### config.mk
export PLATFORM = ihp-sg13g2
export DESIGN_NAME = barrel_collision
export DESIGN_NICKNAME = d
export VERILOG_FILES = /design/src/rtl/barrel_collision.sv
export SDC_FILE = /design/constraint.sdc
export NUM_CORES = 1
export LEC_CHECK = 0
export BUFFER_PORTS_ARGS = -buffer_cell sg13g2_buf_2
export CAP_MARGIN = 20
export CORE_ASPECT_RATIO = 1.25
export CORE_UTILIZATION = 53
export CTS_CLUSTER_DIAMETER = 60
export CTS_CLUSTER_SIZE = 7
export DETAILED_ROUTE_END_ITERATION = 8
export PLACE_DENSITY = 0.76
export SYNTH_ARGS = -nofsm -noshare
export SYNTH_HDL_FRONTEND = slang
export SYNTH_SLANG_ARGS = --single-unit
### constraint.sdc
create_clock -name clk -period 1.8 [get_ports clk]
set_input_delay 0.18 -clock clk [delete_from_list [all_inputs] [get_ports clk]]
set_output_delay 0.18 -clock clk [all_outputs]
set_load 0.1 [all_outputs]
### src/rtl/barrel_collision.sv
// rtl/barrel_collision.sv - Mario/barrel hit detection, lives, jump-over scoring and game state.
// All outputs come straight from flops; geometry is evaluated combinationally each cycle.
module barrel_collision #(
    parameter int MARIO_W     = 24,
    parameter int MARIO_H     = 32,
    parameter int ROLL_W      = 32,
    parameter int FALL_W      = 42,
    parameter int BARREL_H    = 24,
    parameter int HIT_CONFIRM = 2,
    parameter int LIVES       = 3,
    parameter int OVER_HOLD   = 64,
    parameter int JUMP_DY     = 40,
    parameter int JUMP_SCORE  = 100
) (
    input  logic        clk,
    input  logic        rst,
    input  logic        start,
    input  logic [9:0]  mario_x,
    input  logic [8:0]  mario_y,
    input  logic [9:0]  barrel_x,
    input  logic [8:0]  barrel_y,
    input  logic [1:0]  barrel_state,
    output logic        over,
    output logic        hit,
    output logic [1:0]  lives,
    output logic [15:0] score,
    output logic [1:0]  game_state
);

    localparam int CNT_W  = $clog2(HIT_CONFIRM + 1);
    localparam int HOLD_W = $clog2(OVER_HOLD + 1);

    typedef enum logic [1:0] {
        IDLE     = 2'b00,
        PLAY     = 2'b01,
        HIT      = 2'b10,
        GAMEOVER = 2'b11
    } state_t;

    state_t            state;
    logic [CNT_W-1:0]  hit_cnt;
    logic [CNT_W-1:0]  hit_inc;
    logic [HOLD_W-1:0] hold_cnt;
    logic              jump_armed;

    logic [10:0] mx, my, bx, by, bw, mario_bottom;
    logic        active, horiz, overlap, jump_ok;
    logic [16:0] score_sum;
    logic [15:0] score_next;

    // Widen to 11 bits so right/bottom edges never wrap.
    assign mx = {1'b0, mario_x};
    assign my = {2'b00, mario_y};
    assign bx = {1'b0, barrel_x};
    assign by = {2'b00, barrel_y};
    assign bw = (barrel_state == 2'b10) ? 11'(FALL_W) : 11'(ROLL_W);

    assign active       = (barrel_state == 2'b01) || (barrel_state == 2'b10);
    assign horiz        = active && (mx < bx + bw) && (bx < mx + 11'(MARIO_W));
    assign overlap      = horiz && (my < by + 11'(BARREL_H)) && (by < my + 11'(MARIO_H));
    assign mario_bottom = my + 11'(MARIO_H);
    assign jump_ok      = (by >= mario_bottom) && ((by - mario_bottom) <= 11'(JUMP_DY));

    assign score_sum  = {1'b0, score} + 17'(JUMP_SCORE);
    assign score_next = score_sum[16] ? 16'hFFFF : score_sum[15:0];
    assign hit_inc    = hit_cnt + CNT_W'(1);
    assign game_state = state;

    always_ff @(posedge clk) begin
        if (rst) begin
            state      <= IDLE;
            over       <= 1'b0;
            hit        <= 1'b0;
            lives      <= 2'(LIVES);
            score      <= 16'd0;
            hit_cnt    <= '0;
            hold_cnt   <= '0;
            jump_armed <= 1'b1;
        end else begin
            hit <= 1'b0;
            case (state)
                IDLE: begin
                    over <= 1'b0;
                    if (start) state <= PLAY;
                end
                PLAY: begin
                    if (overlap) begin
                        // Overlap takes precedence over any jump credit this cycle.
                        if (hit_inc == CNT_W'(HIT_CONFIRM)) begin
                            hit     <= 1'b1;
                            over    <= 1'b1;
                            lives   <= lives - 2'd1;
                            hit_cnt <= '0;
                            if (lives == 2'd1) begin
                                state <= GAMEOVER;
                            end else begin
                                state    <= HIT;
                                hold_cnt <= '0;
                            end
                        end else begin
                            hit_cnt <= hit_inc;
                        end
                    end else begin
                        hit_cnt <= '0;
                        if (!horiz) begin
                            jump_armed <= 1'b1;
                        end else if (jump_ok && jump_armed) begin
                            score      <= score_next;
                            jump_armed <= 1'b0;
                        end
                    end
                end
                HIT: begin
                    if (hold_cnt == HOLD_W'(OVER_HOLD - 1)) begin
                        state      <= PLAY;
                        over       <= 1'b0;
                        jump_armed <= 1'b1;
                    end else begin
                        hold_cnt <= hold_cnt + HOLD_W'(1);
                    end
                end
                GAMEOVER: begin
                    over <= 1'b1;
                end
                default: state <= IDLE;
            endcase
        end
    end

endmodule

### ihp-sg13g2_excerpts/config.mk
# Some lines of ihp-sg13g2/config.mk
# The design's config.mk overrides what is set with ?=.
export DONT_USE_CELLS += \
sg13g2_lgcp_1 \
sg13g2_sighold \
sg13g2_slgcp_1 \
sg13g2_dfrbp_2
export MIN_ROUTING_LAYER    ?= Metal2
export MAX_ROUTING_LAYER    ?= Metal5
### ihp-sg13g2_excerpts/tech.lef
# Some lines of ihp-sg13g2/lef/sg13g2_tech.lef
LAYER Metal2
  TYPE ROUTING ;
  DIRECTION VERTICAL ;
  PITCH 0.48 ;
  WIDTH 0.20 ;
END Metal2
LAYER Metal3
  TYPE ROUTING ;
  DIRECTION HORIZONTAL ;
  PITCH 0.42 ;
  WIDTH 0.20 ;
END Metal3
LAYER Metal4
  TYPE ROUTING ;
  DIRECTION VERTICAL ;
  PITCH 0.48 ;
  WIDTH 0.20 ;
END Metal4
LAYER Metal5
  TYPE ROUTING ;
  DIRECTION HORIZONTAL ;
  PITCH 0.42 ;
  WIDTH 0.20 ;
END Metal5
# Some lines of ihp-sg13g2/lef/sg13g2_stdcell.lef
SITE CoreSite
  CLASS CORE ;
  SIZE 0.48 BY 3.78 ;
END CoreSite
### ihp-sg13g2_excerpts/setRC.tcl
# Some lines of ihp-sg13g2/setRC.tcl
# Resistance in kohm and capacitance in pF, per um of wire. Final timing uses extracted values instead.
set_layer_rc -layer Metal2 -resistance 2.53519E-03 -capacitance 1.69121E-04
set_layer_rc -layer Metal3 -resistance 1.54329E-03 -capacitance 1.82832E-04
set_layer_rc -layer Metal4 -resistance 6.31424E-04 -capacitance 1.66454E-04
set_layer_rc -layer Metal5 -resistance 6.84051E-04 -capacitance 8.57431E-05
set_wire_rc -signal -resistance 2.07259E-03 -capacitance 1.73072E-04
set_wire_rc -clock -resistance 2.48603E-03 -capacitance 1.44812E-04
### ihp-sg13g2_excerpts/cells.lib
/* Parts of the Liberty data used for synthesis and timing (excerpt, values as in the source). It
   holds, for a selection of cell families, the type with the most instances after synthesis (run
   1). Some cells of the worst setup path after layout (run 1) are included. Some of that path's
   arcs have their delay table, with only the index points near the path's slews and loads. Of an
   arc's conditions, only those that set its delay on the path are kept. Everything else is left
   out. */
/* ihp-sg13g2/lib/sg13g2_stdcell_typ_1p20V_25C.lib */
library (sg13g2_stdcell_typ_1p20V_25C) {
  delay_model : table_lookup;
  capacitive_load_unit (1,pf);
  leakage_power_unit : "1pW";
  time_unit : "1ns";
  voltage_unit : "1V";
  nom_temperature : 25;
  nom_voltage : 1.2;
  operating_conditions (sg13g2_stdcell_typ_1p20V_25C) {
    process : 1;
    temperature : 25;
    voltage : 1.2;
  }
  lu_table_template (TIMING_DELAY_7x7ds1) {
    variable_1 : input_net_transition;
    variable_2 : total_output_net_capacitance;
  }
  cell (sg13g2_a21oi_1) {
    area : 9.072;
    cell_leakage_power : 114.477;
    pin (Y) {
      direction : "output";
      function : "!((A1*A2)+B1)";
    }
    pin (A1) {
      direction : "input";
      capacitance : 0.00301392;
    }
    pin (A2) {
      direction : "input";
      capacitance : 0.00304949;
    }
    pin (B1) {
      direction : "input";
      capacitance : 0.00287829;
    }
  }
  cell (sg13g2_a221oi_1) {
    area : 14.5152;
    pin (Y) {
      direction : "output";
      function : "!((A1*A2)+(B1*B2)+C1)";
      timing () {
        related_pin : "B2";
        timing_sense : negative_unate;
        timing_type : combinational;
        when : "(A1 * !A2 * B1 * !C1)";
        cell_rise (TIMING_DELAY_7x7ds1) {
          index_1 ("0.0186, 0.0966, 0.174");
          index_2 ("0.001, 0.0234");
          values ( \
            "0.107336, 0.3069", \
            "0.136267, 0.33759", \
            "0.157489, 0.364341" \
          );
        }
      }
    }
    pin (A1) {
      direction : "input";
      capacitance : 0.00296655;
    }
    pin (A2) {
      direction : "input";
      capacitance : 0.00300247;
    }
    pin (B1) {
      direction : "input";
      capacitance : 0.00292453;
    }
    pin (B2) {
      direction : "input";
      capacitance : 0.00302059;
    }
    pin (C1) {
      direction : "input";
      capacitance : 0.0028559;
    }
  }
  cell (sg13g2_and3_2) {
    area : 12.7008;
    pin (X) {
      direction : "output";
      function : "(A*B*C)";
      timing () {
        related_pin : "A";
        timing_sense : positive_unate;
        timing_type : combinational;
        cell_rise (TIMING_DELAY_7x7ds1) {
          index_1 ("0.0186, 0.0966, 0.174");
          index_2 ("0.001, 0.0468");
          values ( \
            "0.112059, 0.200639", \
            "0.146686, 0.235933", \
            "0.174149, 0.264959" \
          );
        }
      }
    }
    pin (A) {
      direction : "input";
      capacitance : 0.00255446;
    }
    pin (B) {
      direction : "input";
      capacitance : 0.00252396;
    }
    pin (C) {
      direction : "input";
      capacitance : 0.00252784;
    }
  }
  cell (sg13g2_buf_8) {
    area : 23.5872;
    pin (X) {
      direction : "output";
      function : "A";
      timing () {
        related_pin : "A";
        timing_sense : positive_unate;
        timing_type : combinational;
        cell_rise (TIMING_DELAY_7x7ds1) {
          index_1 ("0.0186, 0.0966");
          index_2 ("0.001, 0.1872");
          values ( \
            "0.0558704, 0.128711", \
            "0.0936785, 0.167695" \
          );
        }
      }
    }
    pin (A) {
      direction : "input";
      capacitance : 0.00856578;
    }
  }
  cell (sg13g2_inv_1) {
    area : 5.4432;
    cell_leakage_power : 63.0032;
    pin (Y) {
      direction : "output";
      function : "!(A)";
    }
    pin (A) {
      direction : "input";
      capacitance : 0.00286745;
    }
  }
  cell (sg13g2_o21ai_1) {
    area : 9.072;
    cell_leakage_power : 126.64;
    pin (Y) {
      direction : "output";
      function : "!((A1+A2)*B1)";
    }
    pin (A1) {
      direction : "input";
      capacitance : 0.00337155;
    }
    pin (A2) {
      direction : "input";
      capacitance : 0.0033406;
    }
    pin (B1) {
      direction : "input";
      capacitance : 0.00320963;
    }
  }
  cell (sg13g2_or3_1) {
    area : 12.7008;
    pin (X) {
      direction : "output";
      function : "(A+B+C)";
      timing () {
        related_pin : "A";
        timing_sense : positive_unate;
        timing_type : combinational;
        cell_fall (TIMING_DELAY_7x7ds1) {
          index_1 ("0.0186, 0.0966, 0.174");
          index_2 ("0.001, 0.0234");
          values ( \
            "0.132965, 0.207909", \
            "0.159973, 0.235072", \
            "0.178827, 0.255109" \
          );
        }
      }
    }
    pin (A) {
      direction : "input";
      capacitance : 0.00259423;
    }
    pin (B) {
      direction : "input";
      capacitance : 0.00252763;
    }
    pin (C) {
      direction : "input";
      capacitance : 0.00240308;
    }
  }
}
Cells and area after synthesis (run 1), for the excerpt's cell types
cells by type
  cell              number  total area (um2)
  a21oi_1           46      417.3
  o21ai_1           46      417.3
  inv_1             44      239.5
  a221oi_1          27      391.9
  or3_1             8       101.6
  buf_8             3       70.8
  and3_2            1       12.7
  other types (29)  321     4,354.3
  total             496     6,005.4

Slew, load and delay along the final worst setup path (run 1)
Extracted parasitics: loads include the wires, and delays are computed at the effective capacitance, not at the whole load.

start of the path
  path kind = input to register
  arrival at the input port = 0.1800 ns

arc by arc
  cell      pins    edges       wire delay to the input (ns)  input slew (ns)  fanout  load (pF)  arc delay (ns)  arrival at the output (ns)
  buf_16    A->X    fall->fall  0.0002                        0.0004           2       0.0061     0.0554          0.2356
  nand2b_2  A_N->Y  fall->fall  0.0000                        0.0166           3       0.0111     0.1061          0.3418
  a221oi_1  B2->Y   fall->rise  0.0001                        0.0467           3       0.0132     0.2268          0.5686
  or3_1     B->X    rise->rise  0.0002                        0.2240           3       0.0121     0.1729          0.7417
  buf_1     A->X    rise->rise  0.0001                        0.0620           2       0.0072     0.0866          0.8284
  and3_2    A->X    rise->rise  0.0000                        0.0396           3       0.0176     0.1535          0.9819
  mux2_1    S->X    rise->rise  0.0002                        0.0610           2       0.0102     0.1272          1.1092
  a221oi_1  B1->Y   rise->fall  0.0002                        0.0582           1       0.0041     0.0756          1.1850
  or3_1     A->X    fall->fall  0.0000                        0.0772           2       0.0111     0.1870          1.3720
  nor4_2    C->Y    fall->rise  0.0002                        0.0576           1       0.0059     0.1328          1.5050
  buf_4     A->X    rise->rise  0.0001                        0.1159           4       0.0419     0.1534          1.6585
  buf_8     A->X    rise->rise  0.0014                        0.0592           7       0.0292     0.0867          1.7466
  buf_1     A->X    rise->rise  0.0001                        0.0290           2       0.0072     0.0724          1.8191
  and3_1    C->X    rise->rise  0.0001                        0.0385           1       0.0068     0.1298          1.9489
  nor3_2    B->Y    rise->fall  0.0001                        0.0456           1       0.0039     0.0392          1.9881

at the end point
  data arrival time = 1.9882 ns
  data required time = 1.8959 ns
  path slack = -0.0923 ns

==> impl_metrics.yaml, run 1 <==
global_route:
  grt_max_degree: 9
  grt-ovfl-total: 0
  grt_pass1_wl_mm: 21.7
  grt_usage_pct: 9.03
  grt_antenna_before_repair: 0
  grt_pass1_vias: 3749
clocking:
  cts_tree: "done"
  ctsHtreeMaxLevel: 3
  cts.sinks: 31
  cts_buffers: 9
  cts_buffer_depth: 2
  cts.reportedPaths.clkPinSlew_ps: 40
  hold_buffers: 0
  cts_root_buf: "buf_4"
  clock_latency_ps: 220
setup_path:
  cpMaxStageDelayCell: "a221oi_1"
  max_stage_delay_ps: 230
  cp_data_required_time_ps: 1900
  crit_type: "in2reg"
  cp.arrival_ps: 1990
  worst_setup_path_start_kind: "input pin"
  crit_path_cell_trace: "buf_16 -> nand2b_2 -> a221oi_1 -> or3_1 -> buf_1 -> and3_2 -> mux2_1 -> a221oi_1 -> or3_1 -> nor4_2 -> buf_4 -> buf_8 -> buf_1 -> and3_1 -> nor3_2"
  worstPathMaxFanout: 7
  end_kind: "flip-flop"
synth:
  syn_inst: 496
  synth_seq_cells: 31
  yosys_warnings: 1
  syn_area_sq_um: 6010
  synth_cell_types: 36
  ys_seq_area_share_pct: 25.3
  syn_area_per_cell_sq_um: 12.1
floorplan:
  die_h_um: 154
  initial_core_util_pct: 54.2
  dieWidth_um: 130
  rows: 31
  io-pin-count: 65
  core_area_sq_um: 11100
  tap_cells: 0
  die-area_sq_um: 20100
cells_and_area:
  final_nets: 730
  seqCellArea_sq_um: 1530
  multiInputGateArea_sq_um: 3880
  filler_cell_count: 602
  area_growth_pct: 28.3
  final_area_sq_um: 7710
  final_common_cell: "buf_1"
  utilization_pct: 69.6
  final_cell_mix: "115 x buf_1, 72 x buf_2, 46 x o21ai_1"
  drive_gt1_share_pct: 16.3
  n_antenna_cell: 0
detailed_routing:
  dr.first_iter.drc_count: 332
  wl_mm: 13.2
  postRouteAntennaNets: 0
  drc: 0
  drtPass1Iterations: 5
  wl_metal2_mm: 7.63
  wl_per_cell_um: 19.0
  viasPerCell: 5.77
  metal4_length_um: 726
  via_count: 3995
  dr_wl_metal3_mm: 4.80
status:
  status: "finished, violations left"
  violations: "setup timing"
run:
  drv_cap: 0
power:
  irDropWorstVdd_mv: 3.93
  pwr_density_cell_nw_per_um2: 224
  p_total_uw: 1720
  p_leak_uw: 0.244
placement:
  place_hpwl_mm: 10.7
  io_buffer_count: 64
  postPlaceCellArea_sq_um: 7240
  gp_congestion: 0.513
timing:
  fin_skew_ps: 6.32
  relSlewSlack_pct: 88.7
  hold_viol: 0
  min_period_ps: 1890
  rsz0062_at_grt: "true"
  setup_violations: 14
  drv_slew: 0
  max_freq_ghz: 0.528
  tightestPinTransition_ps: 282
  post-route-period-util_pct: 105
  setup_ws_ps: -92.3
  drv_fanout: 0
hold_path:
  hold_class: "in2reg"
## power by group
group          total, uW  switching [uW]  internal (uW)
registers            925            1.22            923
logic                407             223            184
clock network        393             171            222
## area by class of cell
| cell class | count | share of cell area, % |
|---|---|---|
| flip-flops and latches | 31 | 19.8 |
| repair buffers | 190 | 21.4 |
| inverters | 44 | 3.11 |
| multi-input cells | 380 | 50.4 |
| tie cells | 31 | 2.92 |
| clock buffers | 15 | 2.26 |
| clock inverters | 1 | 0.0706 |
## worst max-delay path, delay by kind of cell
family | cells | cell delay (ps)
muxes | 1 | 130
and+or+nand+nor | 7 | 920
buffers and inverters | 5 | 460
AOI/OAI and AO/OA | 2 | 310
## repair_timing
action                                  CTS  global route
setup buffers                             9             8
pin swaps                                12            21
endpoints found under the setup margin   15            31
gates resized for setup                   6            15
## per-layer routing
layer	part of all wire, %	vias up	GRT usage [%]
Metal2	58	1714	26.9
Metal4	5.5	2	0
Metal5	0.030	-	0
Metal3	36	153	11.4
Metal1	-	2126	-
## cells by family after synthesis
kind of cell / after synthesis / synth area share, %
DFF: 31 / 25.3
muxes: 4 / 1.21
and+or+nand+nor: 226 / 35.0
AOI/OAI and AO/OA: 134 / 23.4
other: 1 / 0.121
xor gates and xnor gates: 16 / 3.87
buffers and inverters: 84 / 11.1
## worst paths after layout
path              slack, ps  cells past startpoint                   from                         end
hold reg to reg         290                      2      over$_SDFFE_PP0P_           over$_SDFFE_PP0P_
setup reg to reg         30                     11  score[2]$_SDFFE_PP0P_      score[12]$_SDFFE_PP0P_
hold / removal          200                      3                  start  game_state[0]$_SDFFE_PP0P_
setup / recovery        -90                     15            barrel_y[0]      score[13]$_SDFFE_PP0P_
## sequential cells by signal (all words and copies together) (netlist names)
name,count
hit,1
game_state,2
score,15
hit_cnt,2
hold_cnt,7
jump_armed,1
lives,2
over,1
## synth_stat cells (all sizes together)
| master | instances | share of area [%] |
|---|---|---|
| a22oi | 7 | 1.3 |
| and4 | 5 | 1.2 |
| xnor2 | 11 | 2.7 |
| tiehi | 1 | 0.12 |
| nor2 | 38 | 4.6 |
| nand2 | 38 | 4.6 |
| a21o | 7 | 1.5 |
| or3 | 8 | 1.7 |
| o21ai | 46 | 6.9 |
| buf | 40 | 7.2 |
| and2 | 15 | 2.3 |
| or2 | 8 | 1.2 |
| xor2 | 5 | 1.2 |
| nand2b | 20 | 3.1 |
| nor2b | 17 | 2.6 |
| inv | 44 | 4.0 |
| dfrbpq | 31 | 25 |
| a221oi | 27 | 6.5 |
| or4 | 2 | 0.48 |
| a21oi | 47 | 7.2 |
| and3 | 11 | 2.3 |
| nor3 | 23 | 3.6 |
| nor4 | 13 | 2.5 |
| nand4 | 8 | 1.5 |
| mux2 | 4 | 1.2 |
| nand3 | 15 | 2.3 |
| nand3b | 5 | 1.1 |
## through the flow
step / TNS, ps / instances / setup WS [ps] / hold slack (ps)
finish: -865 / 692 / -92.3 / 200
global route: -2830 / 692 / -220 / 193
CTS: -66.9 / 684 / -17.7 / 194
detailed placement: -6690 / 660 / -313 / 261
global placement: -4230 / 660 / -184 / 258
floorplan: -1750 / 526 / -142 / 249
(Power assumes the default switching activity.)
==> run 2, diff against run 1 <==
CELL_PAD_IN_SITES_DETAIL_PLACEMENT = 1   (was default)
CELL_PAD_IN_SITES_GLOBAL_PLACEMENT = 1   (was default)
CORE_UTILIZATION = 40   (was 53)
clock period = 1.7 ns   (was 1.8 ns; I/O delays follow)
==> impl_metrics.yaml, run 2 (synthesis gave the netlist of run 1 again) <==
status:
  status: "finished, violations left"
  violations: "setup timing"
placement:
  gp_congestion: 0.497
  place_hpwl_mm: 12.8
  dp_slack_ps: -434
  io_buffer_count: 64
  dp.cells: 701
floorplan:
  die_h_um: 172
  rows: 35
  initial_core_util_pct: 41.7
  tap_cells: 0
  dieWidth_um: 145
  core_area_sq_um: 14400
  io-pin-count: 65
  die-area_sq_um: 24900
cells_and_area:
  filler_cell_count: 1137
  area_growth_pct: 36.0
  stdcell_count: 733
  reg_top3: "score: 15 flops, hold_cnt: 7 flops"
  final_common_cell: "buf_1"
  top_register: "score"
  final_cell_mix: "147 x buf_1, 78 x buf_2, 46 x o21ai_1"
  n_antenna_cell: 0
  largest_reg_flops: 15
  drive_gt1_share_pct: 17.7
  final_nets: 771
clocking:
  ctsHtreeMaxLevel: 3
  clock_latency_ps: 230
  cts_root_buf: "buf_4"
  cts_buffers: 9
  cts.reportedPaths.clkPinSlew_ps: 40
  cts_buffer_depth: 2
  cts_tree: "done"
  cts.sinks: 31
detailed_routing:
  via_count: 4231
  drtPass1Iterations: 4
  drc: 0
  dr.first_iter.drc_count: 325
  wl_per_cell_um: 22.7
  postRouteAntennaNets: 0
  viasPerCell: 5.77
  wl_mm: 16.7
timing:
  min_period_ps: 1890
  relSlewSlack_pct: 87.0
  drv_slew: 0
  hold_viol: 0
  tightestPinTransition_ps: 325
  post-route-period-util_pct: 111
  rsz0062_at_grt: "true"
  timing.hold.ws_ps: 227
  fin_skew_ps: 9.10
  setup_violations: 18
  max_freq_ghz: 0.528
  fin_tns_setup_ps: -1760
  drv_fanout: 0
  setup_ws_ps: -195
setup_path:
  cpMaxStageDelayCell: "a221oi_1"
  cp.arrival_ps: 1970
  cp_data_required_time_ps: 1770
  crit_buf_inv: 4
  crit_path_cell_trace: "buf_2 -> buf_8 -> nor2b_2 -> nor3_2 -> or3_1 -> a221oi_1 -> o21ai_1 -> a221oi_1 -> o21ai_1 -> nor4_2 -> buf_8 -> buf_16 -> o21ai_1 -> a221oi_1"
  max_stage_delay_ps: 210
  cpLargestDelayFamily: "compound AO/OA/AOI/OAI gates"
  worst_setup_path_start_kind: "input pin"
  crit_type: "in2reg"
  worstPathMaxFanout: 6
  end_kind: "flip-flop"
global_route:
  grt-ovfl-total: 0
  grt_pass1_vias: 4254
  grt_usage_pct: 9.04
  grt_pass1_wl_mm: 26.7
  grt_max_degree: 9
  grt_antenna_before_repair: 0
run:
  drv_cap: 0
hold_path:
  hold_class: "in2reg"
power:
  p_leak_uw: 0.343
  p_total_uw: 1890
  pwr_density_cell_nw_per_um2: 232
  irDropWorstVdd_mv: 4.19
==> run 2: cell types whose count changed in the layout (fill, tap and decap cells not counted), moves of 2 or more <==
cell,delta
nor2b_2,+2
nor2b_1,-2
buf_4,-2
buf_8,+3
buf_2,+6
buf_1,+32
buf_16,+2
a21oi_1,-3
a21oi_2,+3
==> run 2: final cells by class <==
cell class / count / area (sq um) / share of cell area [%]
inverters: 44 / 240 / 2.93
repair buffers: 231 / 2070 / 25.3
flip-flops and latches: 31 / 1530 / 18.7
multi-input cells: 380 / 3930 / 48.1
clock buffers: 15 / 174 / 2.13
tie cells: 31 / 225 / 2.75
clock inverters: 1 / 5.44 / 0.0666
==> run 2: where the power goes <==
part           internal, uW  switching [uW]
Combinational           217             259
Clock                   235             202
Sequential              977            1.29
==> run 2: tightest hold or removal path: stages <==
cell and delay [ps]:
buf_2 60, o21ai_1 100, a221oi_1 70
==> run 2: routing by layer <==
| metal | track usage [%] | wire length (um) | up-vias |
|---|---|---|---|
| Metal3 | 10.9 | 5900 | 96 |
| Metal1 | - | - | 2209 |
| Metal2 | 27.5 | 10200 | 1926 |
| Metal4 | 0.267 | 611 | 0 |
| Metal5 | 0 | 0 | - |
==> run 2: worst paths after layout <==
path / start / end / slack, ps / cells after the start
worst max-delay path: mario_y[2] / score[6]$_SDFFE_PP0P_ / -190 / 14
worst min-delay path: start / game_state[0]$_SDFFE_PP0P_ / 230 / 3
worst max register to register: score[3]$_SDFFE_PP0P_ / score[6]$_SDFFE_PP0P_ / -140 / 11
worst min register to register: hit_cnt[1]$_SDFFE_PP0P_ / hit_cnt[1]$_SDFFE_PP0P_ / 290 / 2
==> run 2: per-stage QoR <==
stage	instance area [sq um]	utilization (%)
final	8170	56.7
after global routing	8170	56.7
after CTS	8020	55.6
after global placement	7580	52.6
after detailed placement	7580	52.6
after floorplan	6310	-
==> run 2: repair_timing <==
action                     in CTS  in global routing
hold buffers                    0                  0
pin swaps                      26                 28
gates resized for setup        20                 18
setup buffers                  11                  6
setup endpoints to repair      29                 31
==> run 3, diff against run 2 <==
PLACE_DENSITY = 0.89   (was 0.76)
==> impl_metrics.yaml, run 3 (synthesis gave the netlist of run 1 again) <==
timing:
  min_period_ps: 1930
  relSlewSlack_pct: 87.9
  tightestPinTransition_ps: 304
  post-route-period-util_pct: 113
  max_freq_ghz: 0.519
  drv_slew: 0
  drv_fanout: 0
  fin_skew_ps: 9.46
  setup_violations: 31
  rsz0062_at_grt: "true"
  setup_ws_ps: -228
  hold_viol: 0
floorplan:
  die-area_sq_um: 24900
  rows: 35
  die_h_um: 172
  core_area_sq_um: 14400
  initial_core_util_pct: 41.7
  io-pin-count: 65
  tap_cells: 0
  dieWidth_um: 145
cells_and_area:
  final_nets: 772
  drive_gt1_share_pct: 17.8
  utilization_pct: 56.8
  largest_reg_flops: 15
  filler_cell_count: 1170
  top_register: "score"
  final_cell_mix: "152 x buf_1, 73 x buf_2, 46 x o21ai_1"
  final_common_cell: "buf_1"
  n_antenna_cell: 0
  final_area_sq_um: 8190
  area_growth_pct: 36.3
  reg_top3: "score: 15 flops, hold_cnt: 7 flops"
global_route:
  grt_pass1_wl_mm: 26.3
  grt_antenna_before_repair: 0
  grt-ovfl-total: 0
  grt_max_degree: 9
  grt_usage_pct: 8.94
  grt_pass1_vias: 4169
detailed_routing:
  dr.first_iter.drc_count: 306
  wl_mm: 16.9
  viasPerCell: 5.90
  via_count: 4334
  drc: 0
  wl_per_cell_um: 23.0
  drtPass1Iterations: 5
  postRouteAntennaNets: 0
power:
  switching_share_pct: 23.9
  clkPwrFrac_pct: 22.1
  power.switching_uw: 452
  pwr-share-seq_pct: 51.8
  irDropWorstVdd_mv: 3.86
  pwr_density_cell_nw_per_um2: 231
  p_int_uw: 1440
  power_frac_comb_pct: 26.1
  p_leak_uw: 0.334
setup_path:
  cp_data_required_time_ps: 1790
  end_kind: "flip-flop"
  crit_type: "in2reg"
  worst_setup_path_start_kind: "input pin"
  worstPathMaxFanout: 7
  cp.arrival_ps: 2020
clocking:
  cts_buffers: 9
  cts.reportedPaths.clkPinSlew_ps: 40
  cts_tree: "done"
  hold_buffers: 0
  cts_root_buf: "buf_4"
  cts.sinks: 31
  cts_buffer_depth: 2
  clock_latency_ps: 230
  ctsHtreeMaxLevel: 3
hold_path:
  hold_class: "in2reg"
placement:
  io_buffer_count: 64
  postPlaceCellArea_sq_um: 7560
  place_hpwl_mm: 13.5
  gp_congestion: 0.501
run:
  drv_cap: 0
status:
  status: "finished, violations left"
  violations: "setup timing"
-- run 3: changes by cell type in the layout (fill, tap and decap cells not counted), moves of 2 or more --
cell / change
buf_1: +5
buf_2: -5
a21oi_1: -3
a21oi_2: +3
buf_8: +2
-- run 3: worst max-delay path, cell delays in order --
cell      delay (ps)
buf_16            60
nand2b_2         110
a221oi_1         260
or3_1            190
buf_1             90
buf_1             80
nand4_1          110
nand3_1           80
a221oi_1          80
or3_1            190
nor4_2           160
buf_8            130
and2_2           120
buf_2            100
a221oi_1          70
-- run 3: worst paths after layout --
check | start | to | slack, ps | cells after the start
worst min register to register | score[0]$_SDFFE_PP0P_ | score[0]$_SDFFE_PP0P_ | 290 | 2
worst max-delay path | barrel_y[0] | score[3]$_SDFFE_PP0P_ | -230 | 15
worst min-delay path | rst | score[10]$_SDFFE_PP0P_ | 160 | 2
worst max register to register | score[3]$_SDFFE_PP0P_ | score[12]$_SDFFE_PP0P_ | -90 | 11
-- run 3: timing repair --
| item | CTS | global route |
|---|---|---|
| resized for setup | 20 | 19 |
| pin swaps | 18 | 31 |
| setup endpoints to repair | 30 | 31 |
| setup buffers | 8 | 12 |
-- run 3: per-stage QoR --
stage	hold slack [ps]	TNS, ps	setup WS (ps)	power (uW)	instances
2_1_floorplan	249	-3190	-242	1260	526
3_3_place_gp	263	-8230	-327	1400	698
3_5_place_dp	279	-11720	-449	1430	698
4_1_cts	140	-2040	-131	1860	722
5_1_grt	150	-7860	-342	1980	734
6_report	163	-5120	-228	1890	734
-- run 3: area by class of cell --
class                   instances  area [sq um]  share of cell area, %
multi-input cells             380          3950                   48.2
repair buffers                232          2060                   25.2
flip-flops and latches         31          1530                   18.7
inverters                      44           240                   2.93
tie cells                      31           225                   2.75
clock buffers                  15           174                   2.13
clock inverters                 1          5.44                 0.0665
-- run 3: power groups by stage --
stage	clock network [uW]	logic (uW)	registers [uW]
finish	417	493	979
global route	464	542	978
CTS	427	455	979
detailed placement	0	438	990
global placement	0	414	990
floorplan	0	267	996
-- run 3: routing by layer --
metal	routed length, um	vias to the layer above	part of all wire (%)	GRT usage, %
Metal1	-	2215	-	-
Metal4	835	0	4.9	0.172
Metal2	10500	1977	62	28.2
Metal5	0	-	0	0
Metal3	5550	142	33	10.1
